### config.mk
export PLATFORM = asap7
export DESIGN_NAME = usb_tx_ctrl
export DESIGN_NICKNAME = d
export VERILOG_FILES = /design/src/rtl/usb_tx_ctrl.sv
export SDC_FILE = /design/constraint.sdc
export NUM_CORES = 1
export LEC_CHECK = 0
export BUFFER_PORTS_ARGS = -buffer_cell BUFx2_ASAP7_75t_R
export CORE_MARGIN = 0.75
export CORE_UTILIZATION = 35
export CORNER = BC
export CTS_BUF_LIST = BUFx16f_ASAP7_75t_R
export CTS_CLUSTER_SIZE = 24
export DETAILED_ROUTE_END_ITERATION = 12
export GPL_TIMING_DRIVEN = 0
export PLACE_DENSITY = 0.54
export SETUP_SLACK_MARGIN = 2.0
export SYNTH_ARGS = -nofsm -noshare
export SYNTH_HDL_FRONTEND = slang
export SYNTH_SLANG_ARGS = --single-unit
### constraint.sdc
# times in ps, capacitances in fF
create_clock -name clk -period 750 [get_ports clk]
set_clock_uncertainty 15 [all_clocks]
set_input_delay 150 -clock clk [delete_from_list [all_inputs] [get_ports clk]]
set_output_delay 150 -clock clk [all_outputs]
set_load 5 [all_outputs]
### src/rtl/usb_tx_ctrl.sv
// USB full-speed transmit controller: sends SYNC, upstream bytes and EOP,
// LSB first and NRZI-encoded onto registered d_plus/d_minus pad drives.
module usb_tx_ctrl #(
  parameter int CLKS_PER_BIT = 8
) (
  input  logic       clk,
  input  logic       n_rst,
  input  logic       tx_start,
  input  logic       data_valid,
  input  logic [7:0] tx_data,
  output logic       get_byte,
  output logic       d_plus,
  output logic       d_minus,
  output logic       transmitting,
  output logic       tx_done
);

  localparam int CNT_W = $clog2(CLKS_PER_BIT);
  localparam logic [CNT_W-1:0] BIT_LAST = CNT_W'(CLKS_PER_BIT - 1);
  localparam logic [7:0] SYNC_PATTERN = 8'h80;

  typedef enum logic [2:0] {
    IDLE,
    SYNC,
    DATA,
    EOP_SE0,
    EOP_J
  } state_t;

  state_t           state;
  state_t           next_state;
  logic [CNT_W-1:0] bit_cnt;
  logic [2:0]       bit_idx;
  logic [7:0]       shift_reg;
  logic             nrzi_level;

  logic bit_end;
  logic byte_end;
  logic se0_end;
  logic start_pkt;
  logic tx_bit_valid;
  logic tx_bit;
  logic level_base;
  logic level_next;

  assign start_pkt = (state == IDLE) && tx_start;
  assign bit_end   = (bit_cnt == BIT_LAST);
  assign byte_end  = bit_end && (bit_idx == 3'd7) && ((state == SYNC) || (state == DATA));
  assign se0_end   = bit_end && (bit_idx == 3'd1) && (state == EOP_SE0);

  always_ff @(posedge clk or negedge n_rst) begin
    if (!n_rst) begin
      state <= IDLE;
    end else begin
      state <= next_state;
    end
  end

  always_comb begin
    next_state = state;
    case (state)
      IDLE: begin
        if (tx_start) next_state = SYNC;
      end
      SYNC, DATA: begin
        if (byte_end) next_state = data_valid ? DATA : EOP_SE0;
      end
      EOP_SE0: begin
        if (se0_end) next_state = EOP_J;
      end
      EOP_J: begin
        if (bit_end) next_state = IDLE;
      end
      default: next_state = IDLE;
    endcase
  end

  always_comb begin
    transmitting = (state != IDLE);
    get_byte     = byte_end && data_valid;
  end

  // Pick the bit that starts on the coming edge; its NRZI level is
  // computed from J at packet start, otherwise from the current level.
  always_comb begin
    tx_bit_valid = 1'b0;
    tx_bit       = 1'b0;
    if (start_pkt) begin
      tx_bit_valid = 1'b1;
      tx_bit       = SYNC_PATTERN[0];
    end else if (((state == SYNC) || (state == DATA)) && bit_end) begin
      if (!byte_end) begin
        tx_bit_valid = 1'b1;
        tx_bit       = shift_reg[1];
      end else if (data_valid) begin
        tx_bit_valid = 1'b1;
        tx_bit       = tx_data[0];
      end
    end
    level_base = start_pkt ? 1'b1 : nrzi_level;
    level_next = tx_bit ? level_base : ~level_base;
  end

  always_ff @(posedge clk or negedge n_rst) begin
    if (!n_rst) begin
      bit_cnt   <= '0;
      bit_idx   <= 3'd0;
      shift_reg <= 8'h00;
    end else begin
      if (state == IDLE) begin
        bit_cnt <= '0;
        bit_idx <= 3'd0;
      end else if (bit_end) begin
        bit_cnt <= '0;
        bit_idx <= (next_state != state) ? 3'd0 : bit_idx + 3'd1;
      end else begin
        bit_cnt <= bit_cnt + 1'b1;
      end

      if (start_pkt) begin
        shift_reg <= SYNC_PATTERN;
      end else if (byte_end && data_valid) begin
        shift_reg <= tx_data;
      end else if (((state == SYNC) || (state == DATA)) && bit_end) begin
        shift_reg <= {1'b0, shift_reg[7:1]};
      end
    end
  end

  // Line drive: data bits carry the NRZI level, otherwise the line
  // follows the state being entered (SE0 for EOP, J for EOP_J/IDLE).
  always_ff @(posedge clk or negedge n_rst) begin
    if (!n_rst) begin
      d_plus     <= 1'b1;
      d_minus    <= 1'b0;
      nrzi_level <= 1'b1;
      tx_done    <= 1'b0;
    end else begin
      tx_done <= (state == EOP_J) && bit_end;
      if (tx_bit_valid) begin
        nrzi_level <= level_next;
        d_plus     <= level_next;
        d_minus    <= ~level_next;
      end else begin
        case (next_state)
          EOP_SE0: begin
            d_plus  <= 1'b0;
            d_minus <= 1'b0;
          end
          IDLE, EOP_J: begin
            d_plus  <= 1'b1;
            d_minus <= 1'b0;
          end
          default: begin
            d_plus  <= d_plus;
            d_minus <= d_minus;
          end
        endcase
      end
    end
  end

endmodule

==> impl_metrics.tcl, run 1 <==
set metrics [dict create \
    maxCapViolCount 0 \
    ir_worst_vdd_mv 1.530 \
    tns_ps 0 \
    slowest_stage "AND3x1" \
    clk-insertion-delay-late_ps 29 \
    required_ps 585 \
    clk_pin_slew_ps 8 \
    post_dp_cell_area_um2 20.94 \
    num_rows 25 \
    die_y_um 8.567 \
    min_to "nrzi_level" \
    final_cell_mix "20 x BUFx2, 20 x DFFASRHQNx1, 20 x TIEHIx1, 18 x INVx1, 10 x OR2x2" \
    wl_m4_um 16 \
    crit_chain "BUFx2, AND3x1, BUFx2" \
    cts_root_buffer "BUFx16f" \
    crit_path_start_kind "input port" \
    htreeDepth 1 \
    first_pass_iters 3 \
    ff2ff_path_depth 8 \
    holdWs_ps 24.95 \
    r2r_start "bit_cnt[0]" \
    core_um2 47.39 \
    die_area_um2 73.39 \
    fp.dieW_um 8.567 \
    post_drt_wl_per_cell_um 1.347 \
    cpMostUsedCell "BUFx2" \
    fin_area_um2 21.96 \
    grt_max_degree 21 \
    cts_resized 0 \
    criticalPathCategory "input port to output pin" \
    multi_input_area_um2 8.340 \
    period_minus_slack_ps 375.4 \
    rsz0062_at_grt "false" \
    cts_buffers 3 \
    holdBufCountCts 0 \
    synth_area_um2 17.48 \
    synth.distinct_cells 28 \
    hold_depth 1 \
    cts.path.max_buffers 2 \
    synth_warnings 1 \
    ys_ff_latch 20 \
    crit_arrival_ps 210 \
    largest_reg_flops 7 \
    seq_area_um2 7.582 \
    drive_above_1_share 0.3497 \
    fmax_mhz 2664 \
    worst-r2r-setup-slack_ps 490 \
    syn2layout_area_growth_pct 25.61 \
    hp-start "nrzi_level" \
    nets 176 \
    vias_per_cell 5.498 \
    route.detailed.drc 0 \
    drt_iter0_markers 27 \
    timing.rr.end "d_plus" \
    nFillCells 252 \
    report.final.slew_viol_count 0 \
    fin_crit_sh 0.5005 \
    gp_congestion 0.5148 \
    outcome "completed" \
    overflow 0 \
    clock_sinks 20 \
    ant_nets 0 \
    cts_tree "built" \
    start_util 0.3689 \
    m3_length_um 137 \
    num_io_pins 17 \
    routed_wl_um 287 \
    grt_pass1_wl_um 511 \
    fin_total_pwr_mw 0.1766 \
    vias 1171 \
    max_stage_delay_ps 22 \
    diodes 0 \
    wl_m2_um 120 \
    syn_area_per_cell_um2 0.1410 \
    cp_max_fo 5 \
    grt_pass1_vias 1141 \
    synth_cells 124 \
    final-hold-violation-count 0 \
    power.density_nw_per_um2 8042 \
    startpoint "data_valid" \
    utilization 0.4634 \
    post-dp-hpwl_um 220.3 \
    relSlewSlack 0.7847 \
    hold_path.class "register to register" \
    ys_seq_area_frac 0.4337 \
    endpoint_kind "output pin" \
    grt_usage 0.05336 \
    worst_pin_slew_ps 68.90 \
    finalSetupViolations 0 \
    power.leakage_nw 11.23 \
    placed_cells 209 \
    io_buffers 16 \
    cts_setup_buffers 0 \
    place_ws_ps 373.7 \
    worst_slack_ps 374.6 \
    instances_no_fill 213 \
]
-- cell usage after synthesis --
cell type | count | area [um^2]
DFFASRHQNx1 | 20 | 7.582
INVx1 | 18 | 0.7873
OR2x2 | 10 | 0.8748
NAND2x1 | 8 | 0.6998
AND3x1 | 7 | 0.6124
AO32x1 | 7 | 0.8165
NOR2x1 | 6 | 0.5249
AND2x2 | 5 | 0.4374
BUFx2 | 4 | 0.2916
OA21x2 | 4 | 0.4082
AO21x1 | 3 | 0.2624
AOI21x1 | 3 | 0.3499
BUFx6f | 3 | 0.4374
OAI21x1 | 3 | 0.3499
OR3x1 | 3 | 0.2624
XOR2x2 | 3 | 0.4811
AOI22x1 | 2 | 0.2916
NOR3x1 | 2 | 0.3208
OA211x2 | 2 | 0.2333
OR3x2 | 2 | 0.2041
XNOR2x2 | 2 | 0.3208
AND4x1 | 1 | 0.1021
AO221x1 | 1 | 0.1458
AO31x2 | 1 | 0.2333
AO32x2 | 1 | 0.1312
NAND3x1 | 1 | 0.1604
OR5x1 | 1 | 0.1166
TIEHIx1 | 1 | 0.04374
-- per-layer routing --
metal	track usage	up-vias	part of all wire
M1	-	473	-
M2	0.1170	633	0.42
M3	0.1044	51	0.48
M4	0.01372	14	0.056
M5	0.02477	0	0.045
M6	0	0	0
M7	0	-	0
-- critical path: cells and delay by family --
| family | cells | cell delay, ps |
|---|---|---|
| buffers and inverters | 2 | 37 |
| and+or+nand+nor | 1 | 22 |
-- worst max path at each step --
stage / end / slack, ps / cells after the start
after global placement: get_byte / 374 / 3
after CTS: get_byte / 374 / 3
after global routing: get_byte / 372 / 3
final: get_byte / 375 / 3
after detailed placement: get_byte / 374 / 3
after floorplan: get_byte / 406 / 1
-- power by group --
part	internal [mW]	switching, mW
Combinational	0.0369	0.0368
Clock	0.0369	0.0162
Sequential	0.0419	0.00777
-- kinds of logic after synthesis --
group / count (synthesis) / synth area share
AO/OA/AOI/OAI: 27 / 0.1843
XOR/XNOR: 5 / 0.04587
flip-flops: 20 / 0.4337
other: 1 / 0.002502
buffers and inverters: 25 / 0.08674
AND/OR/NAND/NOR: 46 / 0.2469
-- final cells by class --
cell class                 count  area share
inverter                      18     0.03586
timing repair buffer          16     0.05312
clock buffer                   3     0.04382
clock inverter                 1    0.002656
buffer                         7     0.03320
tap                           50     0.06640
tie                           20     0.03984
sequential                    20      0.3453
multi-input combinational     78      0.3798
No activity file was read; power rests on OpenSTA's default activity.
==> run 2, diff against run 1 <==
--- a/config.mk
+++ b/config.mk
@@ -13,7 +13,7 @@
 export CTS_CLUSTER_SIZE = 24
 export DETAILED_ROUTE_END_ITERATION = 12
 export GPL_TIMING_DRIVEN = 0
-export PLACE_DENSITY = 0.54
+export PLACE_DENSITY = 0.55
 export SETUP_SLACK_MARGIN = 2.0
 export SYNTH_ARGS = -nofsm -noshare
 export SYNTH_HDL_FRONTEND = slang
==> constraint.sdc (replaced) <==
# times in ps, capacitances in fF
create_clock -name clk -period 323 [get_ports clk]
set_clock_uncertainty 15 [all_clocks]
set_input_delay 64.6 -clock clk [delete_from_list [all_inputs] [get_ports clk]]
set_output_delay 64.6 -clock clk [all_outputs]
set_load 5 [all_outputs]
==> impl_metrics.tcl, run 2 (synthesis results as in run 1) <==
set metrics [dict create \
    placed_cells 209 \
    required_ps 243 \
    nFillCells 267 \
    post-dp-hpwl_um 224.3 \
    crit_arrival_ps 185 \
    utilization 0.4637 \
    cts.path.max_buffers 2 \
    ir_worst_vdd_mv 3.752 \
    drt_iter0_markers 18 \
    fp.dieW_um 8.567 \
    grt_usage 0.05233 \
    fin_crit_sh 0.8193 \
    clock_sinks 20 \
    worst_pin_slew_ps 70.20 \
    criticalPathCategory "register to output pin" \
    endpoint_kind "output pin" \
    grt_pass1_wl_um 495 \
    die_y_um 8.567 \
    grt_pass1_vias 1163 \
    hold_depth 1 \
    overflow 0 \
    cts_tree "built" \
    ant_nets 0 \
    final_cell_mix "20 x BUFx2, 20 x DFFASRHQNx1, 20 x TIEHIx1, 18 x INVx1, 10 x OR2x2" \
    cts_setup_buffers 0 \
    power.leakage_nw 11.25 \
    cts_buffers 3 \
    relSlewSlack 0.7806 \
    multi_input_area_um2 8.340 \
    first_pass_iters 2 \
    vias_per_cell 5.638 \
    seq_area_um2 7.582 \
    drive_above_1_share 0.3497 \
    start_util 0.3689 \
    period_minus_slack_ps 264.6 \
    cts_resized 0 \
    vias 1201 \
    post_drt_wl_per_cell_um 1.343 \
    core_um2 47.39 \
    clk_pin_slew_ps 8 \
    power.density_nw_per_um2 18740 \
    num_rows 25 \
    nets 176 \
    crit_path_start_kind "register" \
    holdBufCountCts 0 \
    instances_no_fill 213 \
    tns_ps 0 \
    syn2layout_area_growth_pct 25.69 \
    final-hold-violation-count 0 \
    outcome "completed" \
    cts_root_buffer "BUFx16f" \
    diodes 0 \
    grt_max_degree 21 \
    hold_path.class "register to register" \
    routed_wl_um 286 \
    rsz0062_at_grt "false" \
    finalSetupViolations 0 \
    htreeDepth 1 \
    die_area_um2 73.39 \
    cp_max_fo 9 \
    route.detailed.drc 0 \
    ff2ff_path_depth 8 \
    gp_congestion 0.5137 \
    maxCapViolCount 0 \
    num_io_pins 17 \
    report.final.slew_viol_count 0 \
    fmax_mhz 3779 \
    io_buffers 16 \
    clk-insertion-delay-late_ps 29 \
    largest_reg_flops 7 \
]
==> run 2: metrics by stage <==
| stage | hold slack (ps) | power [mW] | worst slack [ps] | area [um^2] |
|---|---|---|---|---|
| after global routing | 27.02 | 0.4271 | 51.99 | 21.97 |
| after global placement | 24.80 | 0.2862 | 65.23 | 20.94 |
| final | 25.31 | 0.4118 | 58.36 | 21.97 |
| after floorplan | 23.13 | 0.2643 | 70.55 | 18.31 |
| after detailed placement | 25.30 | 0.2886 | 64.38 | 20.94 |
| after CTS | 25.60 | 0.4146 | 56.66 | 21.97 |
==> run 2: layer usage <==
layer,vias to the layer above,global-route usage,wire length (um)
M1,473,-,-
M2,654,0.1099,111
M3,58,0.09932,137
M4,16,0.01427,18
M5,0,0.03341,18
M6,0,0,0
M7,-,0,0
==> run 2: path summary, 6_finish.rpt <==
check / from / end / slack (ps)
max in group asynchronous: n_rst / nrzi_level / 229
worst max-delay path: bit_cnt[0] / get_byte / 58
worst min register to register: nrzi_level / nrzi_level / 25
min in group asynchronous: n_rst / state[0] / 31
worst min-delay path: nrzi_level / nrzi_level / 25
worst max register to register: bit_cnt[0] / d_plus / 63
==> run 2: layout make-up <==
| cell class | instances | area share |
|---|---|---|
| clock buffer | 3 | 0.04380 |
| tie | 20 | 0.03981 |
| sequential | 20 | 0.3451 |
| multi-input combinational | 78 | 0.3796 |
| buffer | 7 | 0.03318 |
| timing repair buffer | 16 | 0.05309 |
| clock inverter | 1 | 0.003318 |
| tap | 50 | 0.06636 |
| inverter | 18 | 0.03583 |
==> run 2: where the power goes <==
part / internal [mW] / switching (mW)
combinational: 0.0858 / 0.0857
clock: 0.0863 / 0.0385
sequential: 0.0974 / 0.0180
==> run 2: critical path, cell delays in order, from the launching register on <==
cell	delay [ps]
DFFASRHQNx1	54
OR3x1	28
BUFx6f	16
NOR2x1	14
AND3x1	22
BUFx2	21
==> run 3, diff against run 2 <==
--- a/config.mk
+++ b/config.mk
@@ -5,6 +5,7 @@
 export SDC_FILE = /design/constraint.sdc
 export NUM_CORES = 1
 export LEC_CHECK = 0
+export ABC_AREA = 1
 export BUFFER_PORTS_ARGS = -buffer_cell BUFx2_ASAP7_75t_R
 export CORE_MARGIN = 0.75
 export CORE_UTILIZATION = 35
@@ -13,7 +14,7 @@
 export CTS_CLUSTER_SIZE = 24
 export DETAILED_ROUTE_END_ITERATION = 12
 export GPL_TIMING_DRIVEN = 0
-export PLACE_DENSITY = 0.55
+export PLACE_DENSITY = 0.53
 export SETUP_SLACK_MARGIN = 2.0
 export SYNTH_ARGS = -nofsm -noshare
 export SYNTH_HDL_FRONTEND = slang
==> constraint.sdc (replaced) <==
# times in ps, capacitances in fF
create_clock -name clk -period 270 [get_ports clk]
set_clock_uncertainty 15 [all_clocks]
set_input_delay 54 -clock clk [delete_from_list [all_inputs] [get_ports clk]]
set_output_delay 54 -clock clk [all_outputs]
set_load 5 [all_outputs]
==> impl_metrics.tcl, run 3 <==
set metrics [dict create \
    grt_usage 0.05648 \
    yosys-top-cells-count "22 x INVx1, 20 x DFFASRHQNx1, 18 x NAND2x1, 12 x AOI21x1, 9 x OAI21x1" \
    final-hold-violation-count 0 \
    die_area_um2 80.37 \
    diodes 0 \
    grt_pass1_wl_um 564 \
    syn2layout_area_growth_pct 23.69 \
    holdWs_ps 20.89 \
    crit_path_start_kind "register" \
    routed_wl_um 321 \
    num_rows 27 \
    power.leakage_nw 11.48 \
    start_util 0.3591 \
    yosys.area.top_type_share 0.3886 \
    wl_m4_um 17 \
    max_stage_delay_ps 54 \
    required_ps 201 \
    post-synth-top-count-cell "INVx1" \
    cts.path.max_buffers 2 \
    overflow 0 \
    htreeDepth 1 \
    cp.depth 6 \
    holdBufCountCts 0 \
    clk-insertion-delay-late_ps 29 \
    tns_ps 0 \
    cpMostUsedCell "NOR2x2" \
    drive_above_1_share 0.2486 \
    cp_max_fo 6 \
    ys_seq_area_frac 0.3886 \
    outcome "completed" \
    worst-path-buf-inv 1 \
    post_drt_wl_per_cell_um 1.366 \
    power.density_nw_per_um2 26480 \
    synthTopCellsByArea "DFFASRHQNx1 39%, NAND2x1 8.1%, AOI21x1 7.2%" \
    first_pass_iters 2 \
    cts_tree "built" \
    path_delay_family "simple AND/OR/NAND/NOR gates" \
    post_dp_cell_area_um2 23.08 \
    crit_arrival_ps 190 \
    gp_congestion 0.4893 \
    finalSetupViolations 0 \
    route.detailed.drc 0 \
    rsz0062_at_grt "false" \
    vias_per_cell 5.502 \
    ant_nets 0 \
    layout_commonest_cell "INVx1" \
    vias 1293 \
    largest_reg_flops 7 \
    clock_sinks 20 \
    synth_top_area_cell "DFFASRHQNx1" \
    fmax_mhz 3868 \
    synth_flop_cell "DFFASRHQNx1" \
    ir_worst_vdd_mv 4.779 \
    core_um2 54.33 \
    io_buffers 16 \
    fin_crit_sh 0.9574 \
    post-dp-hpwl_um 258.8 \
    report.final.slew_viol_count 0 \
    ff2ff_path_depth 9 \
    ys_ff_latch 20 \
    endpoint_kind "output pin" \
    synth_area_um2 19.51 \
    num_io_pins 17 \
    criticalPathCategory "register to output pin" \
    cts_resized 0 \
    slowest_stage "DFFASRHQNx1" \
    crit_chain "NOR2x2, NAND2x2, NOR2x2, NAND2x2, NOR2x2, BUFx2" \
    maxCapViolCount 0 \
    relSlewSlack 0.7564 \
    drt_iter0_markers 6 \
    fin_area_um2 24.13 \
    fp.dieW_um 8.965 \
    place_ws_ps 22.72 \
    synth_warnings 1 \
    period_minus_slack_ps 258.5 \
    worst_pin_slew_ps 77.95 \
    hold_path.class "input port to async pin" \
    m3_length_um 159 \
    grt_max_degree 21 \
    synth.distinct_cells 26 \
    synth_cells 142 \
    cts_buffers 3 \
    final_cell_mix "22 x INVx1, 20 x DFFASRHQNx1, 20 x TIEHIx1, 18 x NAND2x1, 16 x BUFx2" \
    grt_pass1_vias 1325 \
    nets 195 \
    worst_slack_ps 11.49 \
    die_y_um 8.965 \
    cts_root_buffer "BUFx16f" \
    clk_pin_slew_ps 8 \
    wl_m2_um 134 \
    syn_area_per_cell_um2 0.1374 \
    ys_async_sr_fraction 1.000 \
]
## run 3: worst reg2reg max path, stage by stage, from the launching register on
cell,delay [ps]
DFFASRHQNx1,57
INVx1,30
AOI21x1,19
NAND2x2,20
NOR2x2,19
AOI21x1,26
INVx2,13
AOI21x1,16
NAND2x1,10
OAI21x1,10
## run 3: cells by family after synthesis
| group | Yosys count | synth area share |
|---|---|---|
| buffers and inverters | 27 | 0.06876 |
| AND/OR/NAND/NOR | 58 | 0.3161 |
| XOR/XNOR | 3 | 0.02466 |
| AO/OA/AOI/OAI | 33 | 0.1996 |
| flip-flops | 20 | 0.3886 |
| other | 1 | 0.002242 |
## run 3: worst paths after layout
check	to	start	slack, ps
max	get_byte	bit_cnt[1]	11
min	state[1]	n_rst	21
max reg2reg	d_minus	state[2]	22
min reg2reg	d_minus	d_minus	23
max in group asynchronous	nrzi_level	n_rst	186
min in group clk	d_minus	d_minus	23
## run 3: layout make-up
class / instances / area (um^2)
fillers: 316 / 30.20
well taps: 54 / 1.575
clock buffers: 3 / 0.9623
inverters: 25 / 1.137
repair buffers: 17 / 1.254
plain buffers: 2 / 0.2041
tie cells: 20 / 0.8748
multi-input cells: 94 / 10.54
flip-flops and latches: 20 / 7.582
## run 3: per-stage QoR
step / total power, mW / instances / util
3_3_place_gp: 0.4925 / 231 / 0.4249
6_report: 0.6391 / 235 / 0.4442
5_1_grt: 0.6681 / 235 / 0.4442
4_1_cts: 0.6423 / 234 / 0.4426
2_1_floorplan: 0.4553 / 161 / -
3_5_place_dp: 0.4964 / 231 / 0.4249
## run 3: repair_timing
action                     CTS  global route
setup endpoints to repair    0             1
hold endpoints to repair     0             0
setup buffers                0             1
## run 3: where the power goes
part           total, mW  switching, mW  internal (mW)
Combinational      0.334          0.212          0.122
Clock              0.143         0.0421          0.101
Sequential         0.162         0.0307          0.131
## run 3: metal layers
metal | up-vias | share of wire | global-route usage
M7 | - | 0 | 0
M6 | 0 | 0 | 0
M5 | 0 | 0.031 | 0.02203
M4 | 10 | 0.053 | 0.01732
M3 | 38 | 0.50 | 0.1091
M2 | 724 | 0.42 | 0.1275
M1 | 521 | - | -
